## src/rtl/alu_arbiter_pkg.sv

```systemverilog
// Shared global operation encoding and command type for the ALU arbiter slice.
// Every 3-bit code is a legal operation.
package alu_arbiter_pkg;

  localparam logic [2:0] OP_ADD  = 3'd0;
  localparam logic [2:0] OP_SUB  = 3'd1;
  localparam logic [2:0] OP_INC  = 3'd2;
  localparam logic [2:0] OP_DEC  = 3'd3;
  localparam logic [2:0] OP_AND  = 3'd4;
  localparam logic [2:0] OP_OR   = 3'd5;
  localparam logic [2:0] OP_XOR  = 3'd6;
  localparam logic [2:0] OP_XNOR = 3'd7;

  typedef struct packed {
    logic [2:0] op;
    logic [7:0] a;
    logic [7:0] b;
  } alu_cmd_t;

  function automatic logic zero_flag(input logic [7:0] val);
    return (val == 8'h00);
  endfunction

endpackage

```

## src/rtl/alu_arbiter_alu.sv

```systemverilog
// Combinational 8-bit ALU. Its carry output is NOT-borrow for sub/dec and 0 for logic ops.
module alu_arbiter_alu
  import alu_arbiter_pkg::*;
(
  input  logic [2:0] op_i,
  input  logic [7:0] a_i,
  input  logic [7:0] b_i,
  output logic [7:0] res_o,
  output logic       c_o,
  output logic       z_o
);

  logic [8:0] wide_s;

  // Operation decode; arithmetic ops are evaluated 9 bits wide to expose the carry
  always_comb begin
    wide_s = 9'd0;
    res_o  = 8'h00;
    c_o    = 1'b0;
    case (op_i)
      OP_ADD: begin
        wide_s = {1'b0, a_i} + {1'b0, b_i};
        res_o  = wide_s[7:0];
        c_o    = wide_s[8];
      end
      OP_SUB: begin
        wide_s = {1'b0, a_i} - {1'b0, b_i};
        res_o  = wide_s[7:0];
        c_o    = ~wide_s[8];
      end
      OP_INC: begin
        wide_s = {1'b0, a_i} + 9'd1;
        res_o  = wide_s[7:0];
        c_o    = wide_s[8];
      end
      OP_DEC: begin
        wide_s = {1'b0, a_i} - 9'd1;
        res_o  = wide_s[7:0];
        c_o    = ~wide_s[8];
      end
      OP_AND:  res_o = a_i & b_i;
      OP_OR:   res_o = a_i | b_i;
      OP_XOR:  res_o = a_i ^ b_i;
      OP_XNOR: res_o = ~(a_i ^ b_i);
      default: res_o = 8'h00;
    endcase
    z_o = zero_flag(res_o);
  end

endmodule

```

## src/rtl/alu_arbiter.sv

```systemverilog
// Two-requester arbiter in front of a shared ALU (IDLE -> EXEC -> RESP).
// Define ALU_ARB_FIXED_PRIO_EN for fixed priority (req0 wins); the default is round-robin.
module alu_arbiter
  import alu_arbiter_pkg::*;
#(
  parameter int N_REQ = 2
) (
  input  logic       clk,
  input  logic       rst,
  input  logic       req0,
  input  logic       req1,
  input  logic [2:0] op0,
  input  logic [2:0] op1,
  input  logic [7:0] a0,
  input  logic [7:0] b0,
  input  logic [7:0] a1,
  input  logic [7:0] b1,
  output logic       gnt0,
  output logic       gnt1,
  output logic       rsp_valid0,
  output logic       rsp_valid1,
  output logic [7:0] result,
  output logic       flag_c,
  output logic       flag_z,
  output logic       busy
);

  localparam logic [1:0] S_IDLE = 2'd0;
  localparam logic [1:0] S_EXEC = 2'd1;
  localparam logic [1:0] S_RESP = 2'd2;

  logic [1:0]       state_q, state_d;
  alu_cmd_t         cmd_q, cmd_d;
  logic             who_q, who_d;
  logic [N_REQ-1:0] gnt_q, gnt_d;
  logic [N_REQ-1:0] rsp_q, rsp_d;
  logic [7:0]       result_q, result_d;
  logic             c_q, c_d, z_q, z_d;
  logic             win_s;
  logic [7:0]       alu_res_s;
  logic             alu_c_s, alu_z_s;

`ifdef ALU_ARB_FIXED_PRIO_EN
  assign win_s = ~req0;
`else
  // last_q == 1 means requester 1 was served last, so requester 0 is favoured
  logic last_q;

  assign win_s = req1 & (~req0 | ~last_q);

  // Round-robin pointer, moved only when a grant is issued
  always_ff @(posedge clk or posedge rst) begin
    if (rst) begin
      last_q <= 1'b1;
    end else if ((state_q == S_IDLE) && (req0 || req1)) begin
      last_q <= win_s;
    end else begin
      last_q <= last_q;
    end
  end
`endif

  alu_arbiter_alu u_alu (
    .op_i  (cmd_q.op),
    .a_i   (cmd_q.a),
    .b_i   (cmd_q.b),
    .res_o (alu_res_s),
    .c_o   (alu_c_s),
    .z_o   (alu_z_s)
  );

  // Next-state logic: gnt/rsp pulses default low and are set for one cycle only
  always_comb begin
    state_d  = state_q;
    cmd_d    = cmd_q;
    who_d    = who_q;
    gnt_d    = '0;
    rsp_d    = '0;
    result_d = result_q;
    c_d      = c_q;
    z_d      = z_q;
    case (state_q)
      S_IDLE: begin
        if (req0 || req1) begin
          who_d   = win_s;
          cmd_d   = win_s ? '{op: op1, a: a1, b: b1} : '{op: op0, a: a0, b: b0};
          gnt_d   = win_s ? 2'b10 : 2'b01;
          state_d = S_EXEC;
        end else begin
          state_d = S_IDLE;
        end
      end
      S_EXEC: begin
        result_d = alu_res_s;
        c_d      = alu_c_s;
        z_d      = alu_z_s;
        rsp_d    = who_q ? 2'b10 : 2'b01;
        state_d  = S_RESP;
      end
      S_RESP:  state_d = S_IDLE;
      default: state_d = S_IDLE;
    endcase
  end

  // State and output registers; reset aborts any in-flight operation
  always_ff @(posedge clk or posedge rst) begin
    if (rst) begin
      state_q  <= S_IDLE;
      cmd_q    <= '0;
      who_q    <= 1'b0;
      gnt_q    <= '0;
      rsp_q    <= '0;
      result_q <= 8'h00;
      c_q      <= 1'b0;
      z_q      <= 1'b0;
    end else begin
      state_q  <= state_d;
      cmd_q    <= cmd_d;
      who_q    <= who_d;
      gnt_q    <= gnt_d;
      rsp_q    <= rsp_d;
      result_q <= result_d;
      c_q      <= c_d;
      z_q      <= z_d;
    end
  end

  assign gnt0       = gnt_q[0];
  assign gnt1       = gnt_q[1];
  assign rsp_valid0 = rsp_q[0];
  assign rsp_valid1 = rsp_q[1];
  assign result     = result_q;
  assign flag_c     = c_q;
  assign flag_z     = z_q;
  assign busy       = (state_q != S_IDLE);

endmodule

```

## config.mk

```make
export PLATFORM = asap7
export DESIGN_NAME = alu_arbiter
export DESIGN_NICKNAME = d
export VERILOG_FILES = /design/src/rtl/alu_arbiter_pkg.sv /design/src/rtl/alu_arbiter_alu.sv /design/src/rtl/alu_arbiter.sv
export SDC_FILE = /design/constraint.sdc
export NUM_CORES = 1
export LEC_CHECK = 0
export BUFFER_PORTS_ARGS = -buffer_cell BUFx2_ASAP7_75t_R
export CAP_MARGIN = 5
export CORE_ASPECT_RATIO = 1.4
export CORE_MARGIN = 1.5
export CORE_UTILIZATION = 53
export CORNER = WC
export CTS_CLUSTER_SIZE = 25
export DETAILED_ROUTE_END_ITERATION = 16
export PLACE_DENSITY = 0.77
export SETUP_SLACK_MARGIN = 10.0
export SLEW_MARGIN = 30
export SYNTH_ARGS = -nofsm -noshare
export SYNTH_HDL_FRONTEND = slang
export SYNTH_SLANG_ARGS = --single-unit
export TNS_END_PERCENT = 20
```

## constraint.sdc

```tcl
# times in ps, capacitances in fF
create_clock -name clk -period 616 [get_ports clk]
set_input_delay 30.8 -clock clk [delete_from_list [all_inputs] [get_ports clk]]
set_output_delay 30.8 -clock clk [all_outputs]
set_load 1 [all_outputs]
```

## asap7_excerpts/config.mk

```make
# Some lines of asap7/config.mk
# A value set with ?= is a default, which the design's own settings replace.
export DONT_USE_CELLS          = *x1p*_ASAP7* *xp*_ASAP7*
export DONT_USE_CELLS          += SDF* ICG*
export PLACE_DENSITY ?= 0.60
export MIN_ROUTING_LAYER       ?= M2
export MIN_CLK_ROUTING_LAYER   ?= M4
export MAX_ROUTING_LAYER       ?= M7
```

## asap7_excerpts/tech.lef

```lef
# Some lines of asap7/lef/asap7_tech_1x_201209.lef
LAYER M1
  TYPE ROUTING ;
  DIRECTION VERTICAL ;
  PITCH 0.036 ;
  WIDTH 0.018 ;
END M1
LAYER M2
  TYPE ROUTING ;
  DIRECTION HORIZONTAL ;
  WIDTH 0.018 ;
  PITCH 0.045 0.036 ;
END M2
LAYER M3
  TYPE ROUTING ;
  DIRECTION VERTICAL ;
  PITCH 0.036 ;
  WIDTH 0.018 ;
END M3
LAYER M4
  TYPE ROUTING ;
  DIRECTION HORIZONTAL ;
  PITCH 0.048 ;
  WIDTH 0.024 ;
END M4
LAYER M5
  TYPE ROUTING ;
  DIRECTION VERTICAL ;
  PITCH 0.048 ;
  WIDTH 0.024 ;
END M5
LAYER M6
  TYPE ROUTING ;
  DIRECTION HORIZONTAL ;
  PITCH 0.064 ;
  WIDTH 0.032 ;
END M6
LAYER M7
  TYPE ROUTING ;
  DIRECTION VERTICAL ;
  PITCH 0.064 ;
  WIDTH 0.032 ;
  TYPE ROUTING ;
  DIRECTION VERTICAL ;
END M7
# Some lines of asap7/lef/asap7sc7p5t_28_R_1x_220121a.lef
SITE asap7sc7p5t
  CLASS CORE ;
  SIZE 0.054 BY 0.270 ;
END asap7sc7p5t
```

## asap7_excerpts/setRC.tcl

```tcl
# Some lines of asap7/setRC.tcl
# Resistance in kohm and capacitance in fF, per um of wire. Final timing uses extracted values instead.
set_layer_rc -layer M2 -resistance 4.62311E-02 -capacitance 1.84542E-01
set_layer_rc -layer M3 -resistance 3.63251E-02 -capacitance 1.53955E-01
set_layer_rc -layer M4 -resistance 2.03083E-02 -capacitance 1.89434E-01
set_layer_rc -layer M5 -resistance 1.93005E-02 -capacitance 1.71593E-01
set_layer_rc -layer M6 -resistance 1.18619E-02 -capacitance 1.76146E-01
set_layer_rc -layer M7 -resistance 1.25311E-02 -capacitance 1.47030E-01
set_wire_rc -signal -resistance 3.23151E-02 -capacitance 1.73323E-01
set_wire_rc -clock -resistance 5.13971E-02 -capacitance 1.44549E-01
```

## asap7_excerpts/cells.lib

```liberty
/* Parts of the Liberty data used for synthesis and timing (excerpt, values as in the source).
   Cells: for some kinds of gate, the type with the most instances after synthesis (run 1). It also
   covers part of the worst setup path after layout (run 1). Some of that path's arcs have their
   delay table, in full. Of an arc's conditions, only those that set its delay on the path are kept.
   Units and nominal conditions, the same in each file, are given once. Everything else is left out.
   */
/* asap7/lib/NLDM/asap7sc7p5t_AO_RVT_SS_nldm_211120.lib.gz */
library (asap7sc7p5t_AO_RVT_SS_nldm_211120) {
  delay_model : table_lookup;
  capacitive_load_unit (1,ff);
  leakage_power_unit : "1pW";
  time_unit : "1ps";
  voltage_unit : "1V";
  nom_temperature : 100;
  nom_voltage : 0.63;
  operating_conditions (PVT_0P63V_100C) {
    process : 1;
    temperature : 100;
    voltage : 0.63;
  }
  lu_table_template (delay_template_7x7_x1) {
    variable_1 : input_net_transition;
    variable_2 : total_output_net_capacitance;
  }
  cell (AO21x1_ASAP7_75t_R) {
    area : 0.08748;
    leakage_power () {
      value : 1595.57;
    }
    pin (Y) {
      direction : output;
      function : "(A1 * A2) + (B)";
    }
    pin (A1) {
      direction : input;
      capacitance : 0.514506;
    }
    pin (A2) {
      direction : input;
      capacitance : 0.528252;
    }
    pin (B) {
      direction : input;
      capacitance : 0.529141;
    }
  }
  cell (AO32x1_ASAP7_75t_R) {
    area : 0.11664;
    pin (Y) {
      direction : output;
      function : "(A1 * A2 * A3) + (B1 * B2)";
      timing () {
        related_pin : "A2";
        timing_sense : positive_unate;
        timing_type : combinational;
        when : "(A1 * A3 * B1 * !B2)";
        cell_rise (delay_template_7x7_x1) {
          index_1 ("5, 10, 20, 40, 80, 160, 320");
          index_2 ("0.72, 1.44, 2.88, 5.76, 11.52, 23.04, 46.08");
          values ( \
            "32.6823, 38.5894, 48.8499, 67.8632, 104.934, 178.65, 325.829", \
            "34.0297, 39.9348, 50.2149, 69.2184, 106.287, 180.004, 327.182", \
            "36.5737, 42.472, 52.7516, 71.7593, 108.837, 182.559, 329.738", \
            "41.4981, 47.4199, 57.7068, 76.7396, 113.823, 187.557, 334.741", \
            "49.4339, 55.4756, 65.9371, 85.0961, 122.218, 195.981, 343.174", \
            "60.6815, 67.0039, 77.599, 96.9493, 134.252, 208.145, 355.286", \
            "75.6254, 82.4974, 93.6431, 113.169, 150.546, 224.967, 372.212" \
          );
        }
      }
    }
    pin (A1) {
      direction : input;
      capacitance : 0.466978;
    }
    pin (A2) {
      direction : input;
      capacitance : 0.382854;
    }
    pin (A3) {
      direction : input;
      capacitance : 0.431154;
    }
    pin (B1) {
      direction : input;
      capacitance : 0.415392;
    }
    pin (B2) {
      direction : input;
      capacitance : 0.373094;
    }
  }
}
/* asap7/lib/NLDM/asap7sc7p5t_INVBUF_RVT_SS_nldm_220122.lib.gz */
library (asap7sc7p5t_INVBUF_RVT_SS_nldm_211120) {
  cell (INVx1_ASAP7_75t_R) {
    area : 0.04374;
    leakage_power () {
      value : 707.158;
    }
    pin (Y) {
      direction : output;
      function : "!A";
    }
    pin (A) {
      direction : input;
      capacitance : 0.578766;
    }
  }
}
/* asap7/lib/NLDM/asap7sc7p5t_SEQ_RVT_SS_nldm_220123.lib */
library (asap7sc7p5t_SEQ_RVT_SS_nldm_220123) {
  cell (DFFASRHQNx1_ASAP7_75t_R) {
    area : 0.37908;
    leakage_power () {
      value : 4004.39;
    }
    pin (QN) {
      direction : output;
      function : "IQN";
    }
    pin (CLK) {
      direction : input;
      capacitance : 0.433982;
    }
    pin (D) {
      direction : input;
      capacitance : 0.527811;
    }
    pin (RESETN) {
      direction : input;
      capacitance : 0.704025;
    }
    pin (SETN) {
      direction : input;
      capacitance : 1.02641;
    }
    ff (IQN,IQNN) {
      clear : "!SETN";
      clocked_on : "CLK";
      next_state : "!D";
      preset : "!RESETN";
    }
  }
}
/* asap7/lib/NLDM/asap7sc7p5t_SIMPLE_RVT_SS_nldm_211120.lib.gz */
library (asap7sc7p5t_SIMPLE_RVT_SS_nldm_211120) {
  lu_table_template (delay_template_7x7_x1) {
    variable_1 : input_net_transition;
    variable_2 : total_output_net_capacitance;
  }
  cell (AND2x4_ASAP7_75t_R) {
    area : 0.1458;
    pin (Y) {
      direction : output;
      function : "(A * B)";
      timing () {
        related_pin : "B";
        timing_sense : positive_unate;
        timing_type : combinational;
        cell_rise (delay_template_7x7_x1) {
          index_1 ("5, 10, 20, 40, 80, 160, 320");
          index_2 ("2.88, 5.76, 11.52, 23.04, 46.08, 92.16, 184.32");
          values ( \
            "26.8267, 32.4582, 42.4142, 61.3211, 98.4375, 172.419, 320.212", \
            "28.371, 33.9928, 43.9533, 62.8167, 99.9406, 173.908, 321.657", \
            "31.7077, 37.3114, 47.2811, 66.1384, 103.271, 177.245, 324.986", \
            "37.8685, 43.4613, 53.421, 72.3077, 109.435, 183.454, 331.225", \
            "46.6679, 52.425, 62.5623, 81.5753, 118.725, 192.673, 340.453", \
            "58.7975, 64.7971, 75.0238, 94.0764, 131.304, 205.325, 353.032", \
            "74.5627, 81.2622, 91.7229, 110.684, 147.715, 221.954, 369.944" \
          );
        }
      }
    }
    pin (A) {
      direction : input;
      capacitance : 0.952813;
    }
    pin (B) {
      direction : input;
      capacitance : 0.914873;
    }
  }
  cell (AND3x1_ASAP7_75t_R) {
    area : 0.08748;
    leakage_power () {
      value : 1507.8;
    }
    pin (Y) {
      direction : output;
      function : "(A * B * C)";
    }
    pin (A) {
      direction : input;
      capacitance : 0.548668;
    }
    pin (B) {
      direction : input;
      capacitance : 0.511133;
    }
    pin (C) {
      direction : input;
      capacitance : 0.510343;
    }
  }
  cell (NAND2x1_ASAP7_75t_R) {
    area : 0.08748;
    leakage_power () {
      value : 1019.9;
    }
    pin (Y) {
      direction : output;
      function : "(!A) + (!B)";
    }
    pin (A) {
      direction : input;
      capacitance : 0.924899;
    }
    pin (B) {
      direction : input;
      capacitance : 0.924444;
    }
  }
}
```

After elaboration in Yosys (flattened, before gate mapping)

Cells that the tools add are included.

Register bits after elaboration: 37
Input bits: 42
Output and inout bits: 15

Add/sub/neg operators: 4
Eq/ne operators: 8
Multiplexer cells: 10
Bitwise logic cells: 10
Reductions and logical operators: 7

Operators by type and width:

| cell                                                               | count |
|---|---|
| 8-bit one-hot mux with 8 select lines                              | 1 |
| 19-bit 2-to-1 mux                                                  | 1 |
| 3-bit == test, second input constant                               | 4 |
| 2-bit 2-to-1 mux                                                   | 5 |
| 8-bit by 1-bit adder with 9-bit output, second input constant      | 1 |
| 8-bit by 8-bit adder with 9-bit output                             | 1 |
| 8-bit by 1-bit subtractor with 9-bit output, second input constant | 1 |
| 8-bit by 8-bit subtractor with 9-bit output                        | 1 |
| 8-bit bitwise AND                                                  | 1 |
| 8-bit zero test                                                    | 1 |
| 8-bit inverter                                                     | 1 |
| 8-bit bitwise OR                                                   | 1 |
| 8-bit bitwise XOR                                                  | 1 |
| 3-bit by 2-bit == test with 1-bit output, second input constant    | 2 |
| 1-bit inverter                                                     | 4 |
| 1-bit one-hot mux with 4 select lines                              | 1 |
| 2-bit one-hot mux with 2 select lines                              | 1 |
| 3-bit by 1-bit == test with 1-bit output, second input constant    | 1 |
| 3-bit zero test                                                    | 1 |
| 2-bit by 1-bit == test with 1-bit output, second input constant    | 1 |
| 2-bit zero test                                                    | 1 |
| 2-bit AND reduction                                                | 1 |
| 2-bit nonzero test                                                 | 1 |
| 1-bit bitwise AND                                                  | 1 |
| other kinds (4)                                                    | 4 |

Depth between registers and ports, before layout

Gate-level depths: netlist (run 1).

Word-level depth: 6
Gate-level depth with buffers: 11

By module

From an unflattened synthesis (run 1), not the netlist that was laid out.

Cells, all modules: 401
Area total of the unflattened synthesis: 50.680 µm²

Modules (own cells, without submodules):

| module          | times used | cells an instance | area an instance (µm²) |
|---|---|---|---|
| alu_arbiter_alu | 1          | 265               | 27.862 |
| alu_arbiter     | 1          | 136               | 22.818 |

Worst setup path after synthesis (run 1)

No wires, ideal clock.

Kind: reg-to-reg
Start point: register cmd_q[0] (netlist name)
End point: register z_q (netlist: flag_z)
Setup time: 33.0 ps
Arrival time: 585.9 ps
Data required time: 583.0 ps
Path slack: -2.9 ps
Stages on the path, launching flop included: 12
Buffers on the path: 1
Period minus slack after synthesis: 618.9 ps
Path through: DFFASRHQNx1 > INVx1 > AND2x2 > FAx1 > AOI22x1 > OA211x2 > OR3x1 > AND3x1 > AND5x1 > AND4x1 > AO32x1 > BUFx3

Word-level cells in the longest chain between the ends: 4
Elaborated cells on any way between the ends: 8

RTL lines:

| item                                                                                | line                  | text |
|---|---|---|
| start, declared                                                                     | alu_arbiter.sv:33     | `alu_cmd_t cmd_q, cmd_d;` |
| start signal, assigned                                                              | alu_arbiter.sv:118    | `cmd_q <= cmd_d;` |
| branches (longest 2 deep; another with 8-bit by 8-bit subtractor with 9-bit output) | n/a                   |  |
| 8-bit one-hot mux with 8 select lines *                                             | alu_arbiter_alu.sv:20 | `case (op_i)` |
| 8-bit zero test *                                                                   | alu_arbiter_pkg.sv:21 | `return (val == 8'h00);` |
| end signal, assigned                                                                | alu_arbiter.sv:124    | `z_q <= z_d;` |
| end, declared                                                                       | alu_arbiter.sv:38     | `logic c_q, c_d, z_q, z_d;` |

Mark *: on every way between the ends.
A chain may end at the register's enable or synchronous reset.

Worst setup path in the final report (run 1)

Same ends and word-level chain as after synthesis.

The excerpt's cells in the synthesized netlist (run 1)

Instances and area:

| library cell                  | count | total area (µm²) |
|---|---|---|
| INVx1                         | 46    | 2.012 |
| DFFASRHQNx1                   | 37    | 14.026 |
| AO21x1                        | 22    | 1.925 |
| NAND2x1                       | 21    | 1.837 |
| AND3x1                        | 18    | 1.575 |
| AO32x1                        | 4     | 0.467 |
| types not in the excerpt (39) | 213   | 25.807 |
| total                         | 361   | 47.647 |

Slew, load and delay along the final worst setup path (run 1)

With extracted wires. A load is pins plus wire; the timer also models wire resistance, so a delay can differ from the table's value at that load.

Kind: reg-to-reg
Launch clock arrival: 80.4 ps

Arc by arc:

| library cell | arc       | edges        | wire delay to the input (ps) | input transition (ps) | load capacitance (fF) | arc delay (ps) |
|---|---|---|---|---|---|---|
| DFFASRHQNx1  | CLK to QN | rise to fall | 0.0                          | 33.5                  | 1.77                  | 103.1 |
| INVx2        | A to Y    | fall to rise | 0.1                          | 48.7                  | 2.92                  | 28.1 |
| AND2x4       | B to Y    | rise to rise | 0.1                          | 33.1                  | 1.73                  | 33.5 |
| FAx1         | A to SN   | rise to fall | 0.1                          | 14.5                  | 2.20                  | 104.8 |
| AOI22x1      | B1 to Y   | fall to rise | 0.3                          | 109.4                 | 0.44                  | 33.6 |
| OA211x2      | C to Y    | rise to rise | 0.0                          | 39.3                  | 0.55                  | 42.7 |
| OR3x1        | C to Y    | rise to rise | 0.0                          | 17.7                  | 0.80                  | 25.5 |
| AND3x1       | A to Y    | rise to rise | 0.1                          | 17.2                  | 1.89                  | 44.6 |
| AND5x1       | A to Y    | rise to rise | 0.2                          | 36.5                  | 0.68                  | 58.7 |
| AND4x1       | A to Y    | rise to rise | 0.1                          | 24.5                  | 0.53                  | 42.1 |
| AO32x1       | A2 to Y   | rise to rise | 0.0                          | 20.4                  | 0.66                  | 36.2 |

Arrival time: 634.5 ps
Data required time: 668.9 ps
Path slack: 34.4 ps

==> flow_results.xml, run 1 <==
<?xml version="1.0" encoding="UTF-8"?>
<metrics>
  <group name="timing">
    <metric name="drv_slew" unit="">0</metric>
    <metric name="timing.final.hold_violations" unit="">0</metric>
    <metric name="fin_crit" unit="ps">582</metric>
    <metric name="layout_worst_path_cycle_share" unit="%">94.4</metric>
    <metric name="finalSetupTns" unit="ps">0</metric>
    <metric name="rsz0062_at_grt" unit="">no</metric>
    <metric name="maxSlewHeadroom" unit="%">49.2</metric>
    <metric name="max_freq" unit="GHz">1.72</metric>
    <metric name="finalClockSkew" unit="ps">4.33</metric>
    <metric name="timing_worst_slew_pin_value" unit="ps">162</metric>
    <metric name="fin_ws" unit="ps">34.4</metric>
    <metric name="setup_viol" unit="">0</metric>
  </group>
  <group name="place">
    <metric name="dp_worst_setup_slack" unit="ps">41.2</metric>
    <metric name="post-place-cells" unit="">524</metric>
    <metric name="place_area" unit="sq um">54.6</metric>
    <metric name="dp_hpwl" unit="microns">791</metric>
    <metric name="numPortBuffers" unit="">56</metric>
    <metric name="place.gp.congestion" unit="">0.556</metric>
  </group>
  <group name="routing">
    <metric name="dr.pass1.iters" unit="">4</metric>
    <metric name="drt_drc_violations_left" unit="">0</metric>
    <metric name="ant_nets" unit="">0</metric>
    <metric name="drt_iter0_drc" unit="">72</metric>
    <metric name="via_count" unit="">3757</metric>
    <metric name="routed_via_density" unit="">6.67</metric>
    <metric name="totalWireLength" unit="microns">998</metric>
    <metric name="routed_wire_length_per_instance" unit="microns">1.77</metric>
  </group>
  <group name="setup_path">
    <metric name="setup.worst_path.start" unit="">cmd_q[0]$_DFFE_PP0P_</metric>
    <metric name="setup.worst_path.start_class" unit="">flip-flop</metric>
    <metric name="arrival" unit="ps">634</metric>
    <metric name="crit_path_end_kind" unit="">flip-flop</metric>
    <metric name="timing.rr.start" unit="">cmd_q[0]$_DFFE_PP0P_</metric>
    <metric name="cp_data_required_time" unit="ps">669</metric>
    <metric name="cp_top_family" unit="">simple AND/OR/NAND/NOR gates</metric>
    <metric name="crit_path_max_fanout" unit="">4</metric>
    <metric name="critPathKind" unit="">flip-flop to flip-flop</metric>
    <metric name="slowest_delay" unit="ps">105</metric>
    <metric name="worst_path_max_delay_cell" unit="">FAx1</metric>
    <metric name="cp.buffers_inverters" unit="">1</metric>
    <metric name="cp_cell_sequence" unit="">INVx2, AND2x4, FAx1, AOI22x1, OA211x2, OR3x1, AND3x1, AND5x1, AND4x1, AO32x1</metric>
  </group>
  <group name="synthesis">
    <metric name="synthesis.area_per_instance" unit="sq um">0.132</metric>
    <metric name="ys_dominant_reg_cell" unit="">DFFASRHQNx1</metric>
    <metric name="yosys_reg_bits" unit="">37</metric>
    <metric name="synth_cell_type_count" unit="">45</metric>
    <metric name="gate_count_post_synth" unit="">361</metric>
    <metric name="synth-warning-count" unit="">1</metric>
    <metric name="synth_async_sr_flop_share" unit="%">100</metric>
    <metric name="synth_area" unit="sq um">47.6</metric>
    <metric name="ys_seq_area_share" unit="%">29.4</metric>
  </group>
  <group name="grt">
    <metric name="vias_in_the_first_global_route" unit="">3557</metric>
    <metric name="grt_first_pass_wirelength" unit="microns">1630</metric>
    <metric name="global_route.overflow_total" unit="">0</metric>
    <metric name="grt_start_max_net_pins" unit="">23</metric>
    <metric name="gr-usage-all-layers" unit="%">7.93</metric>
  </group>
  <group name="pwr">
    <metric name="finalPower" unit="uW">637</metric>
    <metric name="p_clk_share" unit="%">5.5</metric>
    <metric name="power-per-cell-area" unit="nW/um^2">11100</metric>
    <metric name="power_leakage" unit="nW">531</metric>
    <metric name="worst_ir_drop_vdd" unit="V">0.00330</metric>
    <metric name="p_int" unit="uW">369</metric>
    <metric name="share_seq_of_total_power" unit="%">20.9</metric>
    <metric name="comb_power_share" unit="%">73.6</metric>
    <metric name="power.share.switching" unit="%">42.0</metric>
    <metric name="net-switching-power" unit="uW">268</metric>
  </group>
  <group name="clock_tree">
    <metric name="clk_pin_slew_worst_paths" unit="ps">33</metric>
    <metric name="ctsResizeCount" unit="">0</metric>
    <metric name="ctsHtreeMaxLevel" unit="">2</metric>
    <metric name="clock_tree_sinks" unit="">37</metric>
    <metric name="cts_tree" unit="">done</metric>
    <metric name="cts_buf_count" unit="">5</metric>
    <metric name="worst_skew_pair.late_latency" unit="ps">81</metric>
    <metric name="maximum_clock_path_buffer_count" unit="">2</metric>
    <metric name="cts_root_buf" unit="">BUFx4</metric>
    <metric name="cts_hold_buf" unit="">32</metric>
    <metric name="number_of_buffers_inserted_to_repair_setup_after_cts" unit="">0</metric>
  </group>
  <group name="die">
    <metric name="floorplan.initialDensity" unit="%">53.9</metric>
    <metric name="floorplan.rows" unit="">41</metric>
    <metric name="die_area" unit="sq um">157</metric>
    <metric name="vertical_die_dimension" unit="microns">14.2</metric>
    <metric name="num_io_pins" unit="">57</metric>
    <metric name="core_footprint" unit="sq um">88.5</metric>
    <metric name="fp.dieW" unit="microns">11.0</metric>
  </group>
  <group name="min_path">
    <metric name="hold_path.startpoint" unit="">op0[2]</metric>
    <metric name="type_of_the_tightest_min_delay_check" unit="">input port to flip-flop</metric>
  </group>
  <group name="final_layout">
    <metric name="layout_area_growth_over_synthesis" unit="%">21.0</metric>
    <metric name="design_area" unit="sq um">57.7</metric>
    <metric name="multi_input_comb_area" unit="sq um">28.6</metric>
    <metric name="insertedDiodeCount" unit="">0</metric>
    <metric name="register_area" unit="sq um">14.0</metric>
    <metric name="finalNonFillerCells" unit="">563</metric>
    <metric name="layout-drive-gt1-share" unit="%">48.0</metric>
    <metric name="final.fill_count" unit="">480</metric>
    <metric name="final_net_count" unit="">524</metric>
  </group>
  <group name="status">
    <metric name="run_status" unit="">finished, final reports clean</metric>
  </group>
  <group name="flow_run">
    <metric name="maxCapViolations" unit="">0</metric>
  </group>
</metrics>
-- cells in the mapped netlist, types with 3 or more instances --
cell,count,area (sq um)
AO32x1,4,0.467
OR3x1,11,0.962
AND3x1,18,1.57
AOI21x1,17,1.98
OAI22x1,3,0.437
AO222x2,15,2.62
NAND2x1,21,1.84
XNOR2x2,12,1.92
AND4x1,3,0.306
DFFASRHQNx1,37,14.0
AND2x2,16,1.40
NOR2x1,6,0.525
BUFx6f,4,0.583
INVx1,46,2.01
OA211x2,14,1.63
OA21x2,12,1.22
MAJx2,14,1.84
BUFx2,17,1.24
BUFx3,8,0.700
AO21x1,22,1.92
XOR2x2,13,2.08
OA222x2,3,0.525
AO221x1,7,1.02
OAI21x1,5,0.583
OR2x2,4,0.350
-- metal layers --
metal  routed length [microns]  share of wire [%]  vias up  GRT usage [%]
M7                           0                  0        -              0
M6                           0                  0        0              0
M5                          40                4.0        0           2.61
M4                          82                8.2       34           2.19
M3                         543                 54      219           18.5
M2                         331                 33     2024           15.0
M1                           -                  -     1480              -
-- registers in the layout, summed over array words and instances (netlist names) --
register / count
flag_c: 1
cmd_q: 19
last_q: 1
flag_z: 1
result: 8
state_q: 2
who_q: 1
rsp_q: 2
gnt_q: 2
-- area by class of cell --
| type | instances | area share (%) |
|---|---|---|
| tie | 37 | 2.81 |
| clock buffer | 6 | 1.19 |
| multi-input combinational | 242 | 49.5 |
| timing repair buffer | 109 | 14.0 |
| inverter | 49 | 3.87 |
| clock inverter | 1 | 0.152 |
| tap | 82 | 4.15 |
| sequential | 37 | 24.3 |
-- tightest hold or removal path, cell delays in order --
cell,delay [ps]
BUFx2,23
INVx1,10
OA211x2,36
AOI21x1,11
-- stage by stage --
stage	utilization, %	hold WS [ps]
floorplan	-	51.2
global placement	61.4	63.9
detailed placement	61.7	64.9
CTS	65.2	2.71
global route	65.2	1.39
finish	65.2	4.61
-- layout by cell type (no fill, tap or decap), types with 3 or more instances in the layout --
cell type,synthesis,final
XOR2x2,13,13
AO32x1,4,4
INVx1,46,44
OA222x2,3,3
AOI21x1,17,17
OAI21x1,5,5
BUFx2,17,107
INVx2,2,4
AO221x1,7,7
OA211x2,14,14
AO21x1,22,22
OR2x2,4,4
TIEHIx1,1,37
OA21x2,12,12
AND4x1,3,3
MAJx2,14,14
NAND2x1,21,21
AND2x2,16,15
OR3x1,11,11
AND3x1,18,18
XNOR2x2,12,12
DFFASRHQNx1,37,37
AO222x2,15,15
BUFx4,0,5
OAI22x1,3,3
NOR2x1,6,6
-- worst paths after layout --
path / end / slack [ps] / cells after the start
setup / recovery: flag_z$_DFFE_PP0P_ / 34 / 10
hold / removal: cmd_q[18]$_DFFE_PP0P_ / 5 / 4
setup reg to reg: flag_z$_DFFE_PP0P_ / 34 / 10
hold reg to reg: result[3]$_DFFE_PP0P_ / 85 / 1
max in group asynchronous: cmd_q[9]$_DFFE_PP0P_ / 451 / 5
min in group asynchronous: who_q$_DFFE_PP0P_ / 20 / 4
-- power groups by stage --
stage	clock, mW	sequential (mW)	combinational [mW]
floorplan	0	0.114	0.425
global placement	0	0.134	0.440
detailed placement	0	0.135	0.449
CTS	0.0355	0.133	0.467
global route	0.0370	0.136	0.491
finish	0.0349	0.133	0.469
-- cell families after synthesis --
kind of cell,synth area share (%)
flip-flops,29.4
AO/OA/AOI/OAI,29.7
other,0.0918
XOR/XNOR,9.15
adder cells (fa/ha/maj),4.28
buffers and inverters,10.6
AND/OR/NAND/NOR,16.7
No activity file was read; power rests on OpenSTA's default activity.
==> inputs of run 2 (changes only) <==
--- a/config.mk
+++ b/config.mk
@@ -7,7 +7,7 @@
 export LEC_CHECK = 0
 export BUFFER_PORTS_ARGS = -buffer_cell BUFx2_ASAP7_75t_R
 export CAP_MARGIN = 5
-export CORE_ASPECT_RATIO = 1.4
+export CORE_ASPECT_RATIO = 2
 export CORE_MARGIN = 1.5
 export CORE_UTILIZATION = 53
 export CORNER = WC
==> flow_results.xml, run 2 (same netlist as run 1, synthesis figures left out) <==
<?xml version="1.0" encoding="UTF-8"?>
<metrics>
  <group name="status">
    <metric name="run_status" unit="">finished, final reports clean</metric>
  </group>
  <group name="timing">
    <metric name="fin_crit" unit="ps">573</metric>
    <metric name="drv_slew" unit="">0</metric>
    <metric name="setup_viol" unit="">0</metric>
    <metric name="finalClockSkew" unit="ps">4.61</metric>
    <metric name="layout_worst_path_cycle_share" unit="%">93.0</metric>
    <metric name="timing.final.hold_violations" unit="">0</metric>
    <metric name="maxSlewHeadroom" unit="%">45.6</metric>
    <metric name="rsz0062_at_grt" unit="">no</metric>
    <metric name="finalSetupTns" unit="ps">0</metric>
    <metric name="timing_worst_slew_pin_value" unit="ps">174</metric>
    <metric name="max_freq" unit="GHz">1.75</metric>
  </group>
  <group name="routing">
    <metric name="routed_wire_length_per_instance" unit="microns">1.77</metric>
    <metric name="totalWireLength" unit="microns">1020</metric>
    <metric name="ant_nets" unit="">0</metric>
    <metric name="m3_length" unit="microns">597</metric>
    <metric name="routed_via_density" unit="">6.36</metric>
    <metric name="drt_iter0_drc" unit="">132</metric>
    <metric name="dr.pass1.iters" unit="">4</metric>
    <metric name="maxUsedRoutingLayer" unit="">M5</metric>
    <metric name="m4WireLength" unit="microns">57</metric>
    <metric name="drt_drc_violations_left" unit="">0</metric>
    <metric name="via_count" unit="">3686</metric>
    <metric name="wl_m2" unit="microns">307</metric>
  </group>
  <group name="clock_tree">
    <metric name="cts_tree" unit="">done</metric>
    <metric name="cts_buf_count" unit="">5</metric>
    <metric name="cts_hold_buf" unit="">31</metric>
    <metric name="ctsHtreeMaxLevel" unit="">2</metric>
    <metric name="worst_skew_pair.late_latency" unit="ps">81</metric>
    <metric name="clock_tree_sinks" unit="">37</metric>
    <metric name="number_of_buffers_inserted_to_repair_setup_after_cts" unit="">0</metric>
    <metric name="ctsResizeCount" unit="">0</metric>
    <metric name="maximum_clock_path_buffer_count" unit="">2</metric>
    <metric name="cts_root_buf" unit="">BUFx4</metric>
    <metric name="clk_pin_slew_worst_paths" unit="ps">35</metric>
  </group>
  <group name="setup_path">
    <metric name="cp_cell_sequence" unit="">INVx2, AND2x4, FAx1, AOI22x1, OA211x2, OR3x1, AND3x1, AND5x1, AND4x1, AO32x1</metric>
    <metric name="arrival" unit="ps">627</metric>
    <metric name="cp_data_required_time" unit="ps">670</metric>
    <metric name="setup.worst_path.start_class" unit="">flip-flop</metric>
    <metric name="reg2regPathDepth" unit="">10</metric>
    <metric name="critPathKind" unit="">flip-flop to flip-flop</metric>
    <metric name="slowest_delay" unit="ps">103</metric>
    <metric name="worst_path_max_delay_cell" unit="">DFFASRHQNx1</metric>
    <metric name="crit_path_max_fanout" unit="">4</metric>
    <metric name="crit_path_end_kind" unit="">flip-flop</metric>
  </group>
  <group name="die">
    <metric name="floorplan.initialDensity" unit="%">54.2</metric>
    <metric name="vertical_die_dimension" unit="microns">16.4</metric>
    <metric name="fp.dieW" unit="microns">9.70</metric>
    <metric name="num_io_pins" unit="">57</metric>
    <metric name="core_footprint" unit="sq um">87.9</metric>
    <metric name="floorplan.rows" unit="">49</metric>
    <metric name="die_area" unit="sq um">159</metric>
  </group>
  <group name="grt">
    <metric name="grt_first_pass_wirelength" unit="microns">1640</metric>
    <metric name="gr-usage-all-layers" unit="%">7.89</metric>
    <metric name="grt_start_max_net_pins" unit="">38</metric>
    <metric name="vias_in_the_first_global_route" unit="">3558</metric>
    <metric name="global_route.overflow_total" unit="">0</metric>
  </group>
  <group name="place">
    <metric name="dp_hpwl" unit="microns">833</metric>
    <metric name="numPortBuffers" unit="">56</metric>
    <metric name="place_area" unit="sq um">55.1</metric>
    <metric name="place.gp.congestion" unit="">0.515</metric>
  </group>
  <group name="final_layout">
    <metric name="final.fill_count" unit="">477</metric>
    <metric name="mostFrequentLayoutCell" unit="">BUFx2</metric>
    <metric name="largest_reg_flops" unit="">19</metric>
    <metric name="layout_area_growth_over_synthesis" unit="%">22.2</metric>
    <metric name="final_net_count" unit="">525</metric>
    <metric name="top_library_cells_by_usage_in_the_layout_fill_and_taps_aside" unit="">108 x BUFx2, 44 x INVx1, 37 x DFFASRHQNx1, 37 x TIEHIx1, 22 x AO21x1</metric>
    <metric name="registers.top_by_ff_count" unit="">cmd_q</metric>
    <metric name="design_area" unit="sq um">58.2</metric>
    <metric name="layout-drive-gt1-share" unit="%">48.1</metric>
    <metric name="register_area" unit="sq um">14.0</metric>
    <metric name="insertedDiodeCount" unit="">0</metric>
    <metric name="multi_input_comb_area" unit="sq um">28.6</metric>
  </group>
  <group name="flow_run">
    <metric name="maxCapViolations" unit="">0</metric>
  </group>
  <group name="pwr">
    <metric name="power_leakage" unit="nW">532</metric>
    <metric name="finalPower" unit="uW">639</metric>
    <metric name="worst_ir_drop_vdd" unit="V">0.00238</metric>
    <metric name="power-per-cell-area" unit="nW/um^2">11000</metric>
  </group>
  <group name="min_path">
    <metric name="min_delay_path_depth" unit="">4</metric>
    <metric name="type_of_the_tightest_min_delay_check" unit="">input port to flip-flop</metric>
  </group>
</metrics>
## run 2: changes by cell type in the layout (fill, tap and decap cells not counted), sizes merged
cell,delta
BUF,+1
## run 2: area by class of cell
class	count	share of cell area, %
Tie cell	37	2.78
Sequential cell	37	24.1
Tap cell	98	4.91
Inverter	49	3.86
Timing Repair Buffer	110	14.0
Multi-Input combinational cell	242	49.1
Clock inverter	1	0.150
Clock buffer	6	1.18
## run 2: per-layer routing
metal / vias up / global-route usage [%]
M5: 0 / 3.50
M1: 1480 / -
M6: 0 / 0
M4: 34 / 1.79
M7: - / 0
M3: 152 / 19.4
M2: 2020 / 13.0
## run 2: worst max-delay path: cells and delay by family, from the launching register on
kind	cells	cell delay, ps
and+or+nand+nor	5	203
adders and majority gates	1	99
DFF	1	103
buffers and inverters	1	27
AOI/OAI and AO/OA	3	112
## run 2: where the power goes
part | switching, mW | total, mW | internal (mW)
clock | 0.0187 | 0.0351 | 0.0164
combinational | 0.213 | 0.471 | 0.257
sequential | 0.0358 | 0.133 | 0.0967
## run 2: path summary, 6_finish.rpt
check,slack [ps],to,start
worst min-delay path,3,cmd_q[18]$_DFFE_PP0P_,op0[2]
worst min register to register,83,result[3]$_DFFE_PP0P_,result[3]$_DFFE_PP0P_
max in group asynchronous,522,last_q$_DFFE_PP1P_,rst
worst max register to register,43,flag_z$_DFFE_PP0P_,cmd_q[0]$_DFFE_PP0P_
worst max-delay path,43,flag_z$_DFFE_PP0P_,cmd_q[0]$_DFFE_PP0P_
min in group asynchronous,13,gnt_q[1]$_DFF_PP0_,rst
## run 2: stage by stage
stage / worst slack [ps] / utilization (%) / std cells / hold slack [ps]
after floorplan: 13.0 / - / 397 / 51.2
after global placement: 55.3 / 62.4 / 539 / 76.6
after detailed placement: 46.2 / 62.7 / 541 / 77.0
after CTS: 45.4 / 66.2 / 579 / 1.97
after global routing: 22.3 / 66.3 / 580 / 1.08
final: 43.0 / 66.3 / 580 / 3.03
